$ cat src/rtl/bk_adder_arbiter.sv
// Round-robin arbiter sharing one Brent-Kung 32-bit adder among NREQ requesters.
// Optional BKARB_CHAIN_EN: per-requester carry flag for chained multi-word adds.

module brentkung32 (
  input  logic [31:0] a,
  input  logic [31:0] b,
  input  logic        cin,
  output logic [31:0] sum,
  output logic        cout
);
  logic [31:0] g0, p0, gp, pp;
  logic [32:0] c;
  int          j;

  always_comb begin
    g0 = a & b;
    p0 = a ^ b;
    gp = g0;
    pp = p0;
    j  = 0;
    // Up-sweep: bit i ends up holding the group (G,P) of its aligned power-of-two span.
    for (int lvl = 0; lvl < 5; lvl++) begin
      for (int i = 0; i < 32; i++) begin
        j = i - (1 << lvl);
        if ((((i + 1) % (2 << lvl)) == 0) && (j >= 0)) begin
          gp[5'(i)] = gp[5'(i)] | (pp[5'(i)] & gp[5'(j)]);
          pp[5'(i)] = pp[5'(i)] & pp[5'(j)];
        end
      end
    end
    // Down-sweep fills the remaining prefixes so every bit covers 0..i.
    for (int lvl = 3; lvl >= 0; lvl--) begin
      for (int i = 0; i < 32; i++) begin
        j = i - (1 << lvl);
        if ((((i + 1) % (2 << lvl)) == (1 << lvl)) && ((i + 1) >= (3 << lvl)) && (j >= 0)) begin
          gp[5'(i)] = gp[5'(i)] | (pp[5'(i)] & gp[5'(j)]);
          pp[5'(i)] = pp[5'(i)] & pp[5'(j)];
        end
      end
    end
    c    = {gp | (pp & {32{cin}}), cin};
    sum  = p0 ^ c[31:0];
    cout = c[32];
  end
endmodule

// state | meaning
// EMPTY | response slot free, rsp_valid=0
// FULL  | response slot holds a result, rsp_valid=1
module bk_adder_arbiter #(
  parameter int NREQ = 4,
  parameter int IDW  = 2
) (
  input  logic                 clk,
  input  logic                 rst,
  input  logic [NREQ-1:0]      req_valid,
  output logic [NREQ-1:0]      req_ready,
  input  logic [NREQ*32-1:0]   req_a,
  input  logic [NREQ*32-1:0]   req_b,
  input  logic [NREQ-1:0]      req_cin,
  input  logic [NREQ-1:0]      req_chain,
  output logic                 rsp_valid,
  input  logic                 rsp_ready,
  output logic [31:0]          rsp_sum,
  output logic                 rsp_cout,
  output logic [IDW-1:0]       rsp_id
);
  typedef enum logic {EMPTY = 1'b0, FULL = 1'b1} state_t;

  state_t           state_q, state_d;
  logic [IDW-1:0]   ptr;
  logic [IDW-1:0]   win;
  logic             any_valid;
  logic             can_issue;
  logic             accept;
  logic [31:0]      a_arr [NREQ];
  logic [31:0]      b_arr [NREQ];
  logic [31:0]      add_sum;
  logic             add_cout;
  logic             cin_sel;
  int               idx;

  for (genvar gi = 0; gi < NREQ; gi++) begin : g_unpack
    assign a_arr[gi] = req_a[32*gi +: 32];
    assign b_arr[gi] = req_b[32*gi +: 32];
  end

  // First valid requester at or after ptr, wrapping.
  always_comb begin
    win       = '0;
    any_valid = 1'b0;
    idx       = 0;
    for (int k = 0; k < NREQ; k++) begin
      idx = (int'(ptr) + k) % NREQ;
      if (!any_valid && req_valid[IDW'(idx)]) begin
        any_valid = 1'b1;
        win       = IDW'(idx);
      end
    end
  end

  assign can_issue = (state_q == EMPTY) || rsp_ready;
  assign accept    = can_issue && any_valid;

  always_comb begin
    req_ready = '0;
    if (accept) req_ready[win] = 1'b1;
  end

`ifdef BKARB_CHAIN_EN
  logic [NREQ-1:0] cflag;

  assign cin_sel = req_chain[win] ? cflag[win] : req_cin[win];

  always_ff @(posedge clk or posedge rst) begin
    if (rst) begin
      cflag <= '0;
    end else if (accept) begin
      cflag[win] <= add_cout;
    end
  end
`else
  logic unused_chain;

  assign unused_chain = ^req_chain;
  assign cin_sel      = req_cin[win];
`endif

  brentkung32 u_adder (
    .a    (a_arr[win]),
    .b    (b_arr[win]),
    .cin  (cin_sel),
    .sum  (add_sum),
    .cout (add_cout)
  );

  always_ff @(posedge clk or posedge rst) begin
    if (rst) begin
      state_q <= EMPTY;
    end else begin
      state_q <= state_d;
    end
  end

  always_comb begin
    state_d = state_q;
    case (state_q)
      EMPTY: if (accept) state_d = FULL;
      FULL:  if (!accept && rsp_ready) state_d = EMPTY;
      default: state_d = EMPTY;
    endcase
  end

  assign rsp_valid = (state_q == FULL);

  // Response fields keep stale values after a drain.
  always_ff @(posedge clk or posedge rst) begin
    if (rst) begin
      rsp_sum  <= '0;
      rsp_cout <= 1'b0;
      rsp_id   <= '0;
      ptr      <= '0;
    end else if (accept) begin
      rsp_sum  <= add_sum;
      rsp_cout <= add_cout;
      rsp_id   <= win;
      ptr      <= (win == IDW'(NREQ - 1)) ? '0 : win + 1'b1;
    end
  end
endmodule

$ cat config.mk
export PLATFORM = ihp-sg13g2
export DESIGN_NAME = bk_adder_arbiter
export DESIGN_NICKNAME = d
export VERILOG_FILES = /design/src/rtl/bk_adder_arbiter.sv
export SDC_FILE = /design/constraint.sdc
export NUM_CORES = 1
export LEC_CHECK = 0
export BUFFER_PORTS_ARGS = -buffer_cell sg13g2_buf_2
export CAP_MARGIN = 5
export CORE_MARGIN = 25
export CORE_UTILIZATION = 47
export DETAILED_ROUTE_END_ITERATION = 8
export HOLD_SLACK_MARGIN = 0.15
export PLACE_DENSITY = 0.84
export REMOVE_ABC_BUFFERS = 1
export SYNTH_ARGS = -nofsm -noshare
export SYNTH_HDL_FRONTEND = slang
export SYNTH_SLANG_ARGS = --single-unit
export TNS_END_PERCENT = 30
$ cat constraint.sdc
create_clock -name clk -period 2.36 [get_ports clk]
set_input_delay 0.118 -clock clk [delete_from_list [all_inputs] [get_ports clk]]
set_output_delay 0.118 -clock clk [all_outputs]
set_load 0.02 [all_outputs]
$ cat ihp-sg13g2_excerpts/config.mk
# From ihp-sg13g2/config.mk (excerpt)
# The design's config.mk overrides what is set with ?=.
export DONT_USE_CELLS += \
sg13g2_lgcp_1 \
sg13g2_sighold \
sg13g2_slgcp_1 \
sg13g2_dfrbp_2
export CORE_MARGIN ?= 17.5
export PLACE_DENSITY ?= 0.65
export MIN_ROUTING_LAYER    ?= Metal2
export MAX_ROUTING_LAYER    ?= Metal5
$ cat ihp-sg13g2_excerpts/tech.lef
# From ihp-sg13g2/lef/sg13g2_tech.lef (excerpt)
LAYER Metal2
  TYPE ROUTING ;
  DIRECTION VERTICAL ;
  PITCH 0.48 ;
  WIDTH 0.20 ;
END Metal2
LAYER Metal3
  TYPE ROUTING ;
  DIRECTION HORIZONTAL ;
  PITCH 0.42 ;
  WIDTH 0.20 ;
END Metal3
LAYER Metal4
  TYPE ROUTING ;
  DIRECTION VERTICAL ;
  PITCH 0.48 ;
  WIDTH 0.20 ;
END Metal4
LAYER Metal5
  TYPE ROUTING ;
  DIRECTION HORIZONTAL ;
  PITCH 0.42 ;
  WIDTH 0.20 ;
END Metal5
# From ihp-sg13g2/lef/sg13g2_stdcell.lef (excerpt)
SITE CoreSite
  CLASS CORE ;
  SIZE 0.48 BY 3.78 ;
END CoreSite
$ cat ihp-sg13g2_excerpts/setRC.tcl
# From ihp-sg13g2/setRC.tcl (excerpt)
# kohm/um and pF/um, for estimates until the routed wires are extracted.
set_layer_rc -layer Metal2 -resistance 2.53519E-03 -capacitance 1.69121E-04
set_layer_rc -layer Metal3 -resistance 1.54329E-03 -capacitance 1.82832E-04
set_layer_rc -layer Metal4 -resistance 6.31424E-04 -capacitance 1.66454E-04
set_layer_rc -layer Metal5 -resistance 6.84051E-04 -capacitance 8.57431E-05
set_wire_rc -signal -resistance 2.07259E-03 -capacitance 1.73072E-04
set_wire_rc -clock -resistance 2.48603E-03 -capacitance 1.44812E-04
$ cat ihp-sg13g2_excerpts/cells.lib
/* Excerpt of the cell library that the flow read, with its values unchanged. Cells: for some kinds
   of gate, the type with the most total area after synthesis of the first run. It also covers part
   of the worst setup path after synthesis of the first run. Delay tables are given for some arcs of
   that path, cut to the rows and columns near its slews and loads. Of an arc's conditions, only
   those that set its delay on the path are kept. Everything else is left out. */
/* ihp-sg13g2/lib/sg13g2_stdcell_typ_1p20V_25C.lib */
library (sg13g2_stdcell_typ_1p20V_25C) {
  delay_model : table_lookup;
  capacitive_load_unit (1,pf);
  leakage_power_unit : "1pW";
  time_unit : "1ns";
  voltage_unit : "1V";
  input_threshold_pct_fall : 50;
  input_threshold_pct_rise : 50;
  nom_temperature : 25;
  nom_voltage : 1.2;
  output_threshold_pct_fall : 50;
  output_threshold_pct_rise : 50;
  slew_lower_threshold_pct_fall : 20;
  slew_lower_threshold_pct_rise : 20;
  slew_upper_threshold_pct_fall : 80;
  slew_upper_threshold_pct_rise : 80;
  operating_conditions (sg13g2_stdcell_typ_1p20V_25C) {
    process : 1;
    temperature : 25;
    voltage : 1.2;
  }
  lu_table_template (TIMING_DELAY_7x7ds1) {
    variable_1 : input_net_transition;
    variable_2 : total_output_net_capacitance;
  }
  cell (sg13g2_a21oi_1) {
    area : 9.072;
    pin (Y) {
      direction : "output";
      function : "!((A1*A2)+B1)";
      max_capacitance : 0.3;
      timing () {
        related_pin : "B1";
        timing_sense : negative_unate;
        timing_type : combinational;
        when : "(A1 * !A2)";
        cell_rise (TIMING_DELAY_7x7ds1) {
          index_1 ("0.0186, 0.0966, 0.174");
          index_2 ("0.001, 0.0234, 0.039");
          values ( \
            "0.0442518, 0.177882, 0.26846", \
            "0.0714742, 0.213119, 0.303945", \
            "0.0880628, 0.246723, 0.338496" \
          );
        }
      }
    }
    pin (A1) {
      direction : "input";
      capacitance : 0.00301392;
    }
    pin (A2) {
      direction : "input";
      capacitance : 0.00304949;
    }
    pin (B1) {
      direction : "input";
      capacitance : 0.00287829;
    }
  }
  cell (sg13g2_buf_16) {
    area : 45.36;
    pin (X) {
      direction : "output";
      function : "A";
      max_capacitance : 4.8;
      timing () {
        related_pin : "A";
        timing_sense : positive_unate;
        timing_type : combinational;
        cell_rise (TIMING_DELAY_7x7ds1) {
          index_1 ("0.0186, 0.0966, 0.174");
          index_2 ("0.001, 0.3744");
          values ( \
            "0.0559696, 0.129942", \
            "0.09361, 0.168776", \
            "0.118026, 0.195208" \
          );
        }
      }
    }
    pin (A) {
      direction : "input";
      capacitance : 0.0170499;
    }
  }
  cell (sg13g2_dfrbpq_1) {
    area : 48.9888;
    cell_leakage_power : 510.516;
    pin (Q) {
      direction : "output";
      function : "IQ";
      max_capacitance : 0.3;
      timing () {
        related_pin : "CLK";
        timing_sense : non_unate;
        timing_type : rising_edge;
        cell_fall (TIMING_DELAY_7x7ds1) {
          index_1 ("0.0186, 0.0966");
          index_2 ("0.001, 0.0234");
          values ( \
            "0.154285, 0.209118", \
            "0.191894, 0.246853" \
          );
        }
      }
    }
    pin (CLK) {
      direction : "input";
      capacitance : 0.00276968;
    }
    pin (D) {
      direction : "input";
      capacitance : 0.00141962;
    }
    pin (RESET_B) {
      direction : "input";
      capacitance : 0.00508666;
    }
    ff (IQ,IQN) {
      clear : "RESET_B'";
      clocked_on : "CLK";
      next_state : "D";
    }
  }
  cell (sg13g2_mux4_1) {
    area : 38.1024;
    cell_leakage_power : 464.975;
    pin (X) {
      direction : "output";
      function : "(A0*(!S0*!S1))+(A1*(S0*!S1))+(A2*(!S0*S1))+(A3*(S0*S1))";
      max_capacitance : 0.3;
    }
    pin (A0) {
      direction : "input";
      capacitance : 0.0027824;
    }
    pin (A1) {
      direction : "input";
      capacitance : 0.00275974;
    }
    pin (A2) {
      direction : "input";
      capacitance : 0.00278105;
    }
    pin (A3) {
      direction : "input";
      capacitance : 0.00284281;
    }
    pin (S0) {
      direction : "input";
      capacitance : 0.00824878;
    }
    pin (S1) {
      direction : "input";
      capacitance : 0.00501805;
    }
  }
  cell (sg13g2_nand2_1) {
    area : 7.2576;
    cell_leakage_power : 81.2456;
    pin (Y) {
      direction : "output";
      function : "!(A*B)";
      max_capacitance : 0.3;
    }
    pin (A) {
      direction : "input";
      capacitance : 0.00288593;
    }
    pin (B) {
      direction : "input";
      capacitance : 0.00297812;
    }
  }
  cell (sg13g2_nor2b_2) {
    area : 12.7008;
    pin (Y) {
      direction : "output";
      function : "!(A+!B_N)";
      max_capacitance : 0.6;
      timing () {
        related_pin : "A";
        timing_sense : negative_unate;
        timing_type : combinational;
        cell_rise (TIMING_DELAY_7x7ds1) {
          index_1 ("0.0186, 0.0966");
          index_2 ("0.001, 0.0468, 0.078");
          values ( \
            "0.0307219, 0.166918, 0.257092", \
            "0.0513053, 0.202243, 0.292557" \
          );
        }
      }
    }
    pin (A) {
      direction : "input";
      capacitance : 0.00567165;
    }
    pin (B_N) {
      direction : "input";
      capacitance : 0.00268047;
    }
  }
  cell (sg13g2_o21ai_1) {
    area : 9.072;
    cell_leakage_power : 126.64;
    pin (Y) {
      direction : "output";
      function : "!((A1+A2)*B1)";
      max_capacitance : 0.3;
    }
    pin (A1) {
      direction : "input";
      capacitance : 0.00337155;
    }
    pin (A2) {
      direction : "input";
      capacitance : 0.0033406;
    }
    pin (B1) {
      direction : "input";
      capacitance : 0.00320963;
    }
  }
  cell (sg13g2_xnor2_1) {
    area : 14.5152;
    cell_leakage_power : 194.767;
    pin (Y) {
      direction : "output";
      function : "!(A^B)";
      max_capacitance : 0.3;
      timing () {
        related_pin : "B";
        timing_sense : positive_unate;
        timing_type : combinational;
        when : "A";
        cell_rise (TIMING_DELAY_7x7ds1) {
          index_1 ("0.0186, 0.0966, 0.174");
          index_2 ("0.001, 0.0234");
          values ( \
            "0.0680719, 0.134896", \
            "0.100331, 0.168662", \
            "0.121679, 0.190904" \
          );
        }
      }
    }
    pin (A) {
      direction : "input";
      capacitance : 0.00562179;
    }
    pin (B) {
      direction : "input";
      capacitance : 0.00508831;
    }
  }
}
## Word-level counts from Yosys, hierarchy flattened

Index checks and enable logic that the tools add are counted.

| storage, ports and cells | value |
|---|---|
| bits of input ports | 271 |
| flip-flop bits (word level) | 38 |
| output and inout bits | 40 |
| logic and storage cells | 148 |

| cells by class | value |
|---|---|
| equality and inequality tests | 1 |
| bitwise gates (word level) | 85 |
| order comparisons | 7 |
| reductions and logical operators | 11 |
| multiplexer cells | 35 |
| add/subtract/negate cells | 4 |

Operators with widths:

| kind | number |
|---|---|
| $bmux 32 s2 | 2 |
| $mux 32 | 4 |
| $and 32x32->32 | 2 |
| $xor 32x32->32 | 2 |
| $and 1x1->1 | 52 |
| $or 32x32->32 | 1 |
| $or 1x1->1 | 26 |
| $lt 2x4->1 const B | 4 |
| $mux 1 | 16 |
| $bmux 1 s2 | 5 |
| $mux 2 | 5 |
| $logic_and 1x1->1 | 6 |
| $add 2x1->2 const B | 2 |
| $add 2x2->2 const B | 2 |
| $logic_not 1->1 | 4 |
| $mux 4 | 1 |
| $ge 3x3->1 const B | 1 |
| $lt 2x3->1 const B | 1 |
| $not 2->3 | 1 |
| $demux 1 s2 | 1 |
| $eq 2x2->1 const B | 1 |
| $ge 2x1->1 const B | 1 |
| $pmux 1 s2 | 1 |
| $logic_or 1x1->1 | 1 |
| $not 1->1 | 1 |

## Longest topological paths before layout

Gate-level depths: netlist of the first run.

| depth | value |
|---|---|
| depth after elaboration | 32 |
| gate-level depth with buffers | 16 |

## By module

From an unflattened synthesis of the first run, not the netlist that was laid out.

| unflattened totals | value |
|---|---|
| cells, all modules | 391 |
| area, all modules | 7865.4 sq um |

Modules (own cells, without submodules):

| module | seq. area each (sq um) | cells an instance | area an instance (sq um) | times used |
|---|---|---|---|---|
| bk_adder_arbiter | 1861.6 | 189 | 5592.0 | 1 |
| brentkung32 | 0.0 | 202 | 2273.4 | 1 |

## Worst setup path before layout of the first run

No wires, ideal clock.

| path | value |
|---|---|
| kind | register -> register |
| from | register ptr[0] |
| to | register rsp_sum[22] |
| path buffers | 7 |
| cell stages (with the launch flop) | 17 |
| required time | 2.234 ns |
| setup slack | 0.202 ns |
| library setup time | 0.126 ns |
| period minus slack after synthesis | 2.158 ns |
| arrival | 2.032 ns |
| path through | dfrbpq_1 -> nor2b_2 -> nor3_2 -> o21ai_1 -> buf_4 -> buf_16 -> buf_16 -> buf_4 -> buf_4 -> buf_2 -> buf_4 -> mux4_1 -> o21ai_1 -> inv_1 -> a21oi_1 -> xnor2_1 -> o21ai_1 |

| between the ends | value |
|---|---|
| longest elaborated chain between the ends | 21 |
| elaborated cells between the ends (all ways) | 44 |
| those cells by class | add/sub: 3; mux: 28; bitwise: 6; reduce/logical: 7 |

RTL lines:

| element | RTL line | RTL |
|---|---|---|
| start: declaration | 71 | `logic [IDW-1:0] ptr;` |
| start signal: assignment | 167 | `ptr <= (win == IDW'(NREQ - 1)) ? '0 : win + 1'b1;` |
| parallel branches: the longest is 21 deep, another holds $add 2x1->2 | -- |  |
| end signal: assignment | 164 | `rsp_sum <= add_sum;` |
| end: declaration | 64 | `output logic [31:0] rsp_sum,` |

Several ways; the timed one is not identified. The select of a mux whose other input is x is not followed.
A chain may end at the register's enable or synchronous reset.

## Worst setup path in the final report of the first run

| path | value |
|---|---|
| from | register ptr[0] |
| to | register rsp_sum[14] |

| between the ends | value |
|---|---|
| longest elaborated chain between the ends | 30 |
| elaborated cells between the ends (all ways) | 83 |
| those cells by class | add/sub: 3; mux: 28; bitwise: 45; reduce/logical: 7 |

RTL lines:

| element |
|---|
| parallel branches: the longest is 30 deep, another holds $add 2x1->2 |

Several ways; the timed one is not identified. The select of a mux whose other input is x is not followed.

## Use of the excerpt's cells after synthesis of the first run

Instances and area:

| cell | number | area (sq um) |
|---|---|---|
| mux4_1 | 67 | 2552.9 |
| dfrbpq_1 | 38 | 1861.6 |
| xnor2_1 | 47 | 682.2 |
| o21ai_1 | 60 | 544.3 |
| nand2_1 | 46 | 333.8 |
| a21oi_1 | 28 | 254.0 |
| buf_16 | 2 | 90.7 |
| nor2b_2 | 3 | 38.1 |
| types not in the excerpt (22) | 168 | 1538.4 |
| all cells | 459 | 7896.1 |

## Slew, load and delay along the worst setup path after synthesis of the first run

No wires, ideal clock.

| start of the path | value |
|---|---|
| kind | register -> register |
| launch clock arrival | 0.0000 ns |

Arc by arc:

| cell | timing arc | edges | slew at the input (ns) | fanout | load (pF) | arc delay (ns) |
|---|---|---|---|---|---|---|
| dfrbpq_1 | CLK -> Q | rise -> fall | 0.0000 | 3 | 0.0138 | 0.1766 |
| nor2b_2 | A -> Y | fall -> rise | 0.0511 | 2 | 0.0081 | 0.0614 |
| nor3_2 | B -> Y | rise -> fall | 0.0568 | 1 | 0.0033 | 0.0424 |
| o21ai_1 | A1 -> Y | fall -> rise | 0.0285 | 1 | 0.0039 | 0.0905 |
| buf_4 | A -> X | rise -> rise | 0.0761 | 2 | 0.0272 | 0.1232 |
| buf_16 | A -> X | rise -> rise | 0.0459 | 10 | 0.1058 | 0.0900 |
| buf_16 | A -> X | rise -> rise | 0.0410 | 10 | 0.0923 | 0.0850 |
| buf_4 | A -> X | rise -> rise | 0.0375 | 10 | 0.0923 | 0.1558 |
| buf_4 | A -> X | rise -> rise | 0.1059 | 10 | 0.0840 | 0.1852 |
| buf_2 | A -> X | rise -> rise | 0.0989 | 10 | 0.0852 | 0.2192 |
| buf_4 | A -> X | rise -> rise | 0.1817 | 10 | 0.0983 | 0.2271 |
| mux4_1 | S0 -> X | rise -> fall | 0.1138 | 2 | 0.0082 | 0.2659 |
| o21ai_1 | B1 -> Y | fall -> rise | 0.0552 | 1 | 0.0029 | 0.0448 |
| inv_1 | A -> Y | rise -> fall | 0.0729 | 1 | 0.0028 | 0.0394 |
| a21oi_1 | B1 -> Y | fall -> rise | 0.0258 | 1 | 0.0051 | 0.0714 |
| xnor2_1 | B -> Y | rise -> rise | 0.0728 | 1 | 0.0035 | 0.0981 |
| o21ai_1 | A2 -> Y | rise -> fall | 0.0679 | 1 | 0.0014 | 0.0560 |

| at the end point | value |
|---|---|
| arrival | 2.0319 ns |
| required time | 2.2336 ns |
| setup slack | 0.2017 ns |

==> results of run 1 <==
==> report_power, final <==
| part | internal, mW | switching (mW) |
|---|---|---|
| sequential | 1.33 | 0.0983 |
| combinational | 2.27 | 2.03 |
| clock | 0.142 | 0.145 |
==> metrics by stage <==
step,utilization [%],TNS [ns],hold WS (ns),setup slack (ns)
CTS,68.3,0,0.185,0.00280
detailed placement,67.1,-1.02,0.275,-0.223
finish,69.4,0,0.195,0.0825
global placement,67.1,-0.294,0.270,-0.0854
global route,69.4,-0.457,0.181,-0.103
floorplan,-,-183.95,0.246,-5.38
==> worst max path at each step <==
stage	start	to	slack, ns	depth (start not counted)
4_1_cts	ptr[0]	rsp_sum[18]	0.003	14
5_1_grt	ptr[0]	rsp_sum[12]	-0.10	15
6_report	ptr[0]	rsp_sum[14]	0.08	16
3_3_place_gp	req_valid[0]	rsp_sum[14]	-0.09	14
3_5_place_dp	req_valid[0]	rsp_sum[12]	-0.22	14
2_1_floorplan	ptr[0]	rsp_sum[14]	-5.38	12
==> cell usage after synthesis <==
cell type,number
a21o_1,4
a21oi_1,28
a221oi_1,2
a22oi_1,5
and2_1,4
and3_1,3
buf_1,18
buf_16,2
buf_2,5
buf_4,7
dfrbpq_1,38
inv_1,39
mux2_1,5
mux4_1,67
nand2_1,46
nand2b_1,1
nand3_1,5
nand3b_1,2
nand4_1,4
nor2_1,25
nor2_2,1
nor2b_1,4
nor2b_2,3
nor3_1,8
nor3_2,3
nor4_1,1
o21ai_1,60
or2_1,10
xnor2_1,47
xor2_1,12
==> worst reg2reg max path, stage delays in order (launching register included) <==
cell and delay (ns):
dfrbpq_2 0.20, nor2b_2 0.07, buf_1 0.09, nor2_1 0.03
a22oi_1 0.14, buf_8 0.13, buf_1 0.14, mux4_1 0.21
a22oi_1 0.14, a21o_1 0.16, a21oi_2 0.07, o21ai_1 0.17
a221oi_1 0.13, buf_2 0.13, nor2_2 0.11, mux2_1 0.18
a22oi_1 0.06
==> repair_timing <==
item	4_1_cts	5_1_grt
hold buffers	3	0
endpoints found under the hold margin	1	0
cloned	0	0
endpoints found under the setup margin	5	13
pin swaps	1	17
resized for setup	1	7
setup buffers	1	15
==> sequential cells by signal, indices dropped and copies added, names as in the netlist <==
register and flops:
rsp_valid 1, rsp_id 2, rsp_cout 1, ptr 2
rsp_sum 32
==> cell usage in the layout (no fill, tap or decap), drive strengths merged <==
| cell | instances |
|---|---|
| a21oi | 28 |
| xor2 | 12 |
| and3 | 3 |
| nand2 | 46 |
| or2 | 10 |
| dlygate4sd3 | 3 |
| nor3 | 11 |
| inv | 41 |
| o21ai | 60 |
| buf | 389 |
| a21o | 4 |
| xnor2 | 47 |
| a221oi | 2 |
| nor2 | 26 |
| nor4 | 1 |
| nand3b | 2 |
| and2 | 4 |
| nand3 | 5 |
| a22oi | 5 |
| nand2b | 1 |
| nand4 | 4 |
| nor2b | 7 |
| mux2 | 5 |
| dfrbpq | 38 |
| mux4 | 67 |
==> per-layer routing <==
layer   vias up  track usage [%]  part of all wire [%]
Metal5        -                0                     0
Metal4        0            0.808                   5.3
Metal3      180             15.0                    38
Metal2     2292             29.8                    57
Metal1     2488                -                     -
==> logic make-up after synthesis <==
kind of cell    count (synthesis)
compound gates                 99
xor+xnor                       59
buf+inv                        71
flops                          38
mux                            72
simple gates                  120
==> final cells by class <==
cell class	instances	area, um2
multi-input combinational	350	5460
clock buffer	9	131
timing repair buffer	383	3510
clock inverter	2	10.9
inverter	39	214
fill	786	4920
sequential	38	1870
==> out/results.tsv, run 1 <==
stage	metric	value	unit
routing	DR pass1 iterations	4	
routing	DRC	0	
sta	RSZ-0062 raised after global routing	true	
yosys	mux contribution to synthesized area	33.5	%
layout	diodes inserted	0	
floorplanning	FP Rows	33	
layout	final instance area	11200	um2
sta	Slew Limit Fails	0	
routing	Metal4 Routed Length	1490	um
clock_network	htree depth	3	
yosys	Netlist cell types	30	
setup_path	Buf/Inv on CP	4	
clock_network	Inserted Clock Buffers	9	
flow_run	max-cap violation count	0	
routing	Final ANT Viol Nets	0	
setup_path	R2R depth	16	
setup_path	CP endpoint kind	register	
setup_path	CP startpoint kind	register	
setup_path	RR Startpoint	ptr[0]	
yosys	Synth area leaders	mux4_1 (32%), dfrbpq_1 (24%), xnor2_1 (8.6%), o21ai_1 (6.9%), nand2_1 (4.2%)	
yosys	post-synthesis simple-gate area fraction	12.9	%
routing	First DRT Iteration DRCs	382	
global_routing	grt total ovfl	0	
pwr	Lkg Pwr	390	nW
sta	Final Hold Vio Count	0	
clock_network	Clock transition at path regs	0.04	ns
setup_path	critical path cell sequence	nor2b_2, buf_1, nor2_1, a22oi_1, buf_8, buf_1, mux4_1, a22oi_1, a21o_1, a21oi_2, o21ai_1, a221oi_1, buf_2, nor2_2, mux2_1, a22oi_1	
clock_network	CTS tree	built	
place	GP Congestion	0.607	
layout	Final Non-Filler Cells	821	
setup_path	CP peak stage delay	0.21	ns
routing	vias	4960	
place	placed cell area	10800	um2
yosys	Compound-Gate Fraction of Synth Area	11.8	%
yosys	post-synthesis cell area	7900	um2
floorplanning	Well-Tap Cells	0	
yosys	total of warnings raised by yosys	1	
setup_path	Worst Path Arrival	2.37	ns
clock_network	Max clock buf depth	2	
routing	Metal3 wire len	10500	um
floorplanning	top-level port count	311	
sta	Tcrit/Tclk final	96.5	%
setup_path	crit path kind	register to register	
floorplanning	Placeable Area	16100	um2
global_routing	first-pass GRT wire length	38200	um
yosys	sequential fraction of the synthesis area	23.6	%
yosys	largest family of logic cells by synthesized area	multiplexers	
routing	wire length on Metal2	15800	um
sta	Final Setup Violations	0	
sta	pins over their fanout limit	0	
global_routing	initial antenna violation count	0	
setup_path	Largest delay share family, worst path	compound AO/OA/AOI/OAI gates	
setup_path	CP required	2.45	ns
layout	share of cells above drive strength 1	41.5	%
floorplanning	die height	180	um
yosys	cells after synthesis	459	
place	DP HPWL	24800	um
place	port buffer count	306	
outcome	status	finished, final reports clean	
pwr	Overall Power	6.01	mW
yosys	XOR/XNOR Fraction of Synth Area	10.8	%
floorplanning	DIE AREA	32300	um2
layout	Area Growth Syn to Fin	41.7	%
routing	Avg Vias per Cell	6.04	
setup_path	Worst R2R Setup Slack	0.08	ns
floorplanning	Die Width	180	um
global_routing	vias in the first global route	4979	
yosys	Synth Area per Inst	17.2	um2
layout	final net count	1092	
sta	clock skew	0.00417	ns
setup_path	crit path max fanout	5	
pwr	VDD IR max	6.88	mV
sta	Fmax	439	MHz
sta	Worst-Margin Slew	0.364	ns
floorplanning	Initial Utilization	49.0	%
routing	total wire length	27800	um
clock_network	later-pin clock latency in the skew report	0.22	ns
sta	Slew HR	85.5	%
global_routing	gr usage total	11.0	%
clock_network	clk root buf	buf_4	
clock_network	clk sinks	38	
sta	crit path time final	2.28	ns
global_routing	pin count of the biggest net entering global routing	9	
place	placed cell count	791	
worst_hold_path	worst hold path type	input pin to async pin	
setup_path	most frequent CP cell	a22oi_1	
yosys	area leader, netlist	mux4_1	
pwr	PwrDens	538	nW/um2
yosys	top cell type's share of synthesized area	32.3	%
setup_path	cell at the slowest stage of the critical path	mux4_1	
yosys	Yosys reg bits	38	
routing	DR WL/cell	33.9	um
setup_path	RR Endpoint	rsp_sum[14]	
No activity file was read; power rests on OpenSTA's default activity.
==> run 2, diff against run 1 <==
--- a/config.mk
+++ b/config.mk
@@ -8,10 +8,10 @@
 export BUFFER_PORTS_ARGS = -buffer_cell sg13g2_buf_2
 export CAP_MARGIN = 5
 export CORE_MARGIN = 25
-export CORE_UTILIZATION = 47
+export CORE_UTILIZATION = 40
 export DETAILED_ROUTE_END_ITERATION = 8
 export HOLD_SLACK_MARGIN = 0.15
-export PLACE_DENSITY = 0.84
+export PLACE_DENSITY = 0.73
 export REMOVE_ABC_BUFFERS = 1
 export SYNTH_ARGS = -nofsm -noshare
 export SYNTH_HDL_FRONTEND = slang
==> run 2 against run 1 <==
Compared with the run above:
- register-to-register slack improved by 0.02 ns
- wire length decreased by 3.5%
- total power up 3.8%
- sequential share of layout area fell by 0.37 points
- design area is 2.2% higher
- critical path depth increased by 2
- largest cell class unchanged
- clock-buffer cell count unchanged
- critical endpoint is now rsp_sum[16]
- critical path type unchanged
- first-iteration DRC count shrank 18%
==> out/results.tsv, run 2 (synthesis results as in run 1) <==
stage	metric	value	unit	change
layout	Multi-input gate area	5460	um2	about the same
routing	Avg Vias per Cell	5.70		was 6.04
clock_network	CTS tree	built		unchanged
sta	RSZ-0062 raised after global routing	true		unchanged
clock_network	Max clock buf depth	2		unchanged
place	placed cell area	11000	um2	was 10800 um2
global_routing	pin count of the biggest net entering global routing	9		unchanged
pwr	Internal	3.96	mW	was 3.74 mW
pwr	VDD IR max	6.65	mV	was 6.88 mV
global_routing	vias in the first global route	5082		was 4979
layout	share of cells above drive strength 1	40.8	%	was 41.5%
floorplanning	top-level port count	311		unchanged
layout	commonest non-fill, non-tap cell in the layout	buf_2		unchanged
place	GP Congestion	0.596		was 0.607
layout	max FFs per register	32		unchanged
setup_path	Worst Path Arrival	2.30	ns	was 2.37 ns
sta	clock skew	0.00377	ns	was 0.00417 ns
place	port buffer count	306		unchanged
setup_path	CP endpoint kind	register		unchanged
pwr	Reg power frac	22.9	%	was 23.8%
sta	Slew Limit Fails	0		unchanged
sta	crit path time final	2.26	ns	was 2.28 ns
clock_network	htree depth	3		unchanged
clock_network	clk sinks	38		unchanged
layout	Biggest register	rsp_sum		unchanged
global_routing	initial antenna violation count	0		unchanged
routing	DR WL/cell	31.7	um	was 33.9 um
routing	Final ANT Viol Nets	0		unchanged
layout	diodes inserted	0		unchanged
routing	DRC	0		unchanged
global_routing	first-pass GRT wire length	38800	um	was 38200 um
worst_hold_path	worst hold path type	input pin to register		was input pin to async pin
global_routing	grt total ovfl	0		unchanged
clock_network	CTS Hold Bufs	0		was 3
sta	final worst slack	0.102	ns	was 0.0825 ns
layout	Area Growth Syn to Fin	44.7	%	was 41.7%
setup_path	RR Startpoint	ptr[0]		unchanged
sta	Slew HR	86.9	%	was 85.5%
sta	Final Hold Vio Count	0		unchanged
floorplanning	FP Rows	36		was 33
worst_hold_path	hold wc startpoint	rsp_ready		
outcome	status	finished, final reports clean		unchanged
global_routing	gr usage total	9.62	%	was 11.0%
sta	Fmax	443	MHz	was 439 MHz
place	Setup WS pre-CTS	-0.141	ns	was -0.223 ns
sta	Final Setup Violations	0		unchanged
layout	commonest non-fill, non-tap cells in the layout	buf_2 (316), buf_1 (83), mux4_1 (67), o21ai_1 (60), xnor2_1 (47)		was buf_2 (316), mux4_1 (67), o21ai_1 (60), buf_1 (59), xnor2_1 (47)
clock_network	clk root buf	buf_8		was buf_4
layout	final instance area	11400	um2	was 11200 um2
pwr	combinational power share	69.7	%	was 71.4%
pwr	PwrDens	547	nW/um2	was 538 nW/um2
sta	Worst-Margin Slew	0.329	ns	was 0.364 ns
sta	worst hold slack	0.163	ns	was 0.195 ns
routing	First DRT Iteration DRCs	314		was 382
setup_path	CP startpoint kind	register		unchanged
flow_run	max-cap violation count	0		unchanged
layout	Largest regs	rsp_sum: 32 flops, ptr: 2 flops, rsp_id: 2 flops		unchanged
floorplanning	Placeable Area	19000	um2	was 16100 um2
pwr	Lkg Pwr	558	nW	was 390 nW
pwr	sw frac	36.6	%	was 37.8%
layout	final net count	1117		was 1092
layout	filler cell count in the final layout	1027		was 786
floorplanning	Die Width	191	um	was 180 um
setup_path	crit path max fanout	8		was 5
setup_path	crit path kind	register to register		unchanged
clock_network	Inserted Clock Buffers	9		unchanged
pwr	Net Sw Power	2.29	mW	was 2.28 mW
floorplanning	Initial Utilization	41.5	%	was 49.0%
routing	vias	4826		was 4960
layout	Reg area	1860	um2	was 1870 um2
setup_path	CP required	2.40	ns	was 2.45 ns
sta	Tcrit/Tclk final	95.7	%	was 96.5%
sta	pins over their fanout limit	0		unchanged
floorplanning	DIE AREA	36300	um2	was 32300 um2
clock_network	later-pin clock latency in the skew report	0.17	ns	was 0.22 ns
pwr	Clock Power Share	7.4	%	was 4.8%
layout	post-layout util	60.1	%	was 69.4%
setup_path	Worst Setup SP	ptr[0]		unchanged
floorplanning	Well-Tap Cells	0		unchanged
routing	total wire length	26900	um	was 27800 um
routing	DR pass1 iterations	4		unchanged
clock_network	Clock transition at path regs	0.03	ns	was 0.04 ns
place	DP HPWL	24000	um	was 24800 um
floorplanning	die height	191	um	was 180 um
run 2: cell types whose count changed in the layout (fill, tap and decap cells not counted), moves of 2 or more:
cell	before	now
buf_1	59	83
buf_8	3	16
buf_4	9	2
dlygate4sd3_1	3	0
buf_16	2	0
run 2: critical path, stage by stage, from the launching register on:
cell	delay [ns]
dfrbpq_2	0.19
nor2b_2	0.07
nor3_2	0.05
o21ai_1	0.09
buf_2	0.13
buf_2	0.09
buf_8	0.09
buf_8	0.08
mux4_1	0.22
a21o_1	0.13
a21o_1	0.14
a21oi_2	0.07
o21ai_1	0.10
a221oi_1	0.20
buf_2	0.14
buf_1	0.08
o21ai_1	0.08
nand3_1	0.06
nand4_1	0.08
run 2: power groups by stage:
| stage | sequential (mW) | combinational (mW) | clock, mW |
|---|---|---|---|
| after floorplan | 1.57 | 3.67 | 0 |
| after global placement | 1.43 | 4.14 | 0 |
| after detailed placement | 1.44 | 4.24 | 0 |
| after CTS | 1.43 | 4.26 | 0.470 |
| after global routing | 1.46 | 4.75 | 0.498 |
| final | 1.43 | 4.35 | 0.464 |
run 2: metal layers:
| metal | wire length [um] | global-route usage (%) | vias to the layer above |
|---|---|---|---|
| Metal3 | 10500 | 13.5 | 115 |
| Metal1 | - | - | 2541 |
| Metal4 | 868 | 0.393 | 0 |
| Metal2 | 15500 | 26.0 | 2170 |
| Metal5 | 0 | 0 | - |
run 2: final cells by class:
class | count | area share (%)
clock inverter | 2 | 0.0953
clock buffer | 9 | 1.86
sequential | 38 | 16.3
timing repair buffer | 408 | 32.1
multi-input combinational | 350 | 47.8
inverter | 39 | 1.87
run 2: path summary, 6_finish.rpt:
check | end | slack (ns) | cells after the start
min in group asynchronous | rsp_id[0] | 0.23 | 2
worst max register to register | rsp_sum[16] | 0.10 | 18
max in group asynchronous | rsp_sum[19] | 1.42 | 5
worst min register to register | rsp_sum[7] | 0.28 | 2
worst min-delay path | rsp_valid | 0.16 | 3
worst max-delay path | rsp_sum[16] | 0.10 | 18
run 2: per-stage QoR:
stage | power (mW) | TNS (ns) | instances
finish | 6.25 | 0 | 846
global route | 6.71 | -0.262 | 846
CTS | 6.16 | 0 | 837
detailed placement | 5.68 | -0.703 | 824
global placement | 5.57 | -0.260 | 824
floorplan | 5.25 | -183.95 | 427
run 2: what timing repair did:
item,in CTS,in global routing
resized for setup,0,14
setup endpoints to repair,6,12
setup buffers,2,9
pin swaps,1,11
==> run 3, diff against run 2 <==
--- a/config.mk
+++ b/config.mk
@@ -11,7 +11,7 @@
 export CORE_UTILIZATION = 40
 export DETAILED_ROUTE_END_ITERATION = 8
 export HOLD_SLACK_MARGIN = 0.15
-export PLACE_DENSITY = 0.73
+export PLACE_DENSITY = 0.76
 export REMOVE_ABC_BUFFERS = 1
 export SYNTH_ARGS = -nofsm -noshare
 export SYNTH_HDL_FRONTEND = slang
==> constraint.sdc (replaced) <==
create_clock -name clk -period 2 [get_ports clk]
set_input_delay 0.1 -clock clk [delete_from_list [all_inputs] [get_ports clk]]
set_output_delay 0.1 -clock clk [all_outputs]
set_load 0.02 [all_outputs]
==> run 3 against run 2 <==
Compared with the run above:
- the run now ends with negative setup slack unresolved
- non-clock buffer count is 52 higher
- via count is 6.4% higher
- largest power group unchanged
- first-iteration DRC count is 0.64% higher
- clock power is 16% higher
- register-to-register slack got worse by 0.39 ns
- largest cell class unchanged
- core utilization grew 2.7 points
- clock skew up 0.0023 ns
==> out/results.tsv, run 3 (synthesis results as in run 1) <==
stage	metric	value	unit	change
clock_network	CTS tree	built		unchanged
floorplanning	die height	191	um	unchanged
setup_path	CP required	2.04	ns	was 2.40 ns
global_routing	first-pass GRT wire length	40900	um	was 38800 um
floorplanning	Placeable Area	19000	um2	unchanged
layout	commonest non-fill, non-tap cells in the layout	buf_2 (328), buf_1 (116), mux4_1 (67), o21ai_1 (60), xnor2_1 (47)		was buf_2 (316), buf_1 (83), mux4_1 (67), o21ai_1 (60), xnor2_1 (47)
layout	Largest regs	rsp_sum: 32 flops, ptr: 2 flops, rsp_id: 2 flops		unchanged
clock_network	Inserted Clock Buffers	9		unchanged
setup_path	crit path max fanout	8		unchanged
sta	Tcrit/Tclk final	114	%	was 95.7%
floorplanning	Die Width	191	um	unchanged
global_routing	grt total ovfl	0		unchanged
routing	DR WL/cell	31.7	um	about the same
sta	Slew HR	87.3	%	was 86.9%
floorplanning	top-level port count	311		unchanged
routing	DR pass1 iterations	4		unchanged
clock_network	Clock transition at path regs	0.03	ns	about the same
routing	wire length on Metal2	16600	um	was 15500 um
setup_path	CP startpoint kind	register		unchanged
sta	Fmax	438	MHz	was 443 MHz
routing	total wire length	28400	um	was 26900 um
clock_network	clk sinks	38		unchanged
layout	commonest non-fill, non-tap cell in the layout	buf_2		unchanged
layout	final net count	1169		was 1117
place	placed cell area	11500	um2	was 11000 um2
setup_path	CP peak stage delay	0.19	ns	was 0.22 ns
clock_network	Max clock buf depth	2		unchanged
global_routing	vias in the first global route	5386		was 5082
place	placed cell count	872		was 824
floorplanning	FP Rows	36		unchanged
setup_path	crit path kind	register to register		unchanged
sta	crit path time final	2.28	ns	was 2.26 ns
layout	share of cells above drive strength 1	40.9	%	was 40.8%
layout	post-layout util	62.8	%	was 60.1%
flow_run	max-cap violation count	0		unchanged
sta	Final Setup Violations	8		was 0
setup_path	Worst Path Arrival	2.33	ns	was 2.30 ns
pwr	Lkg Pwr	537	nW	was 558 nW
routing	Metal3 wire len	10700	um	was 10500 um
sta	RSZ-0062 raised after global routing	true		unchanged
clock_network	htree depth	3		unchanged
layout	Area Growth Syn to Fin	51.2	%	was 44.7%
global_routing	gr usage total	10.2	%	was 9.62%
layout	diodes inserted	0		unchanged
sta	Slew Limit Fails	0		unchanged
outcome	status	finished with violations		was finished, final reports clean
routing	Metal4 Routed Length	1140	um	was 868 um
layout	final instance area	11900	um2	was 11400 um2
global_routing	initial antenna violation count	0		unchanged
setup_path	CP endpoint kind	register		unchanged
pwr	VDD IR max	11.8	mV	was 6.65 mV
sta	clock skew	0.00605	ns	was 0.00377 ns
sta	Final Hold Vio Count	0		unchanged
layout	Final Non-Filler Cells	898		was 846
sta	final worst slack	-0.285	ns	was 0.102 ns
sta	Worst-Margin Slew	0.317	ns	was 0.329 ns
routing	DRC	0		unchanged
layout	max FFs per register	32		unchanged
setup_path	Largest delay share family, worst path	compound AO/OA/AOI/OAI gates		unchanged
floorplanning	DIE AREA	36300	um2	unchanged
place	DP HPWL	25300	um	was 24000 um
pwr	PwrDens	651	nW/um2	was 547 nW/um2
worst_hold_path	worst hold path type	input pin to register		unchanged
layout	Biggest register	rsp_sum		unchanged
place	GP Congestion	0.602		was 0.596
sta	worst hold slack	0.235	ns	was 0.163 ns
routing	vias	5135		was 4826
setup_path	critical path cell sequence	inv_1, buf_2, o21ai_1, a22oi_1, buf_8, buf_4, mux4_1, buf_1, nor2_1, a21o_1, a21oi_1, o21ai_1, a221oi_1, buf_2, nor2_2, mux2_1, a22oi_1		was nor2b_2, nor3_2, o21ai_1, buf_2, buf_2, buf_8, buf_8, mux4_1, a21o_1, a21o_1, a21oi_2, o21ai_1, a221oi_1, buf_2, buf_1, o21ai_1, nand3_1, nand4_1
global_routing	pin count of the biggest net entering global routing	9		unchanged
routing	First DRT Iteration DRCs	316		was 314
sta	pins over their fanout limit	0		unchanged
floorplanning	Initial Utilization	41.5	%	unchanged
clock_network	clk root buf	buf_8		unchanged
routing	Final ANT Viol Nets	0		unchanged
routing	DR top layer	Metal4		unchanged
outcome	failing checks	negative setup slack		
setup_path	cell at the slowest stage of the critical path	dfrbpq_2		was mux4_1
floorplanning	Well-Tap Cells	0		unchanged
pwr	Overall Power	7.78	mW	was 6.25 mW
routing	Avg Vias per Cell	5.72		was 5.70
clock_network	later-pin clock latency in the skew report	0.17	ns	about the same
setup_path	Buf/Inv on CP	6		unchanged
place	port buffer count	306		unchanged
==> run 3: changes by cell type in the layout (fill, tap and decap cells not counted), sizes merged <==
cell,delta
buf,+50
dlygate4sd3,+2
==> run 3: final cells by class <==
cell class,count,area (um2)
Clock buffer,9,212
Sequential cell,38,1870
Clock inverter,2,10.9
Multi-Input combinational cell,350,5480
Inverter,39,212
Fill cell,980,7070
Timing Repair Buffer,460,4160
==> run 3: worst paths after layout <==
check	depth (start not counted)	startpoint	slack [ns]	to
setup / recovery	17	ptr[1]	-0.28	rsp_sum[14]
hold / removal	4	req_valid[2]	0.24	rsp_valid
setup reg to reg	17	ptr[1]	-0.28	rsp_sum[14]
hold reg to reg	2	rsp_sum[7]	0.28	rsp_sum[7]
max in group asynchronous	5	rst	0.87	ptr[1]
min in group asynchronous	3	rst	0.55	rsp_sum[2]
==> run 3: per-layer routing <==
metal / vias up / track usage [%]
Metal4: 0 / 0.515
Metal3: 151 / 13.9
Metal1: 2636 / -
Metal5: - / 0
Metal2: 2348 / 28.0
==> run 3: where the power goes <==
group          switching [mW]  total (mW)  internal [mW]
clock network           0.205       0.539          0.333
logic                    2.53        5.55           3.02
registers               0.114        1.69           1.57
total                    2.85        7.78           4.93
==> run 3: worst min-delay path: stages <==
cell,delay [ns]
buf_2,0.07
buf_1,0.07
nor3_1,0.06
nand2b_1,0.04
==> run 3: repair_timing <==
| item | 4_1_cts | 5_1_grt |
|---|---|---|
| endpoints found under the hold margin | 2 | 0 |
| setup buffers | 10 | 4 |
| hold buffers | 2 | 0 |
| pin swaps | 15 | 12 |
| setup endpoints to repair | 29 | 28 |
| resized for setup | 7 | 23 |
==> run 3: per-stage QoR <==
step	TNS, ns	setup slack, ns
final	-1.59	-0.285
after global routing	-3.92	-0.431
after CTS	-1.49	-0.246
after detailed placement	-6.07	-0.472
after global placement	-2.85	-0.298
after floorplan	-198.63	-5.74
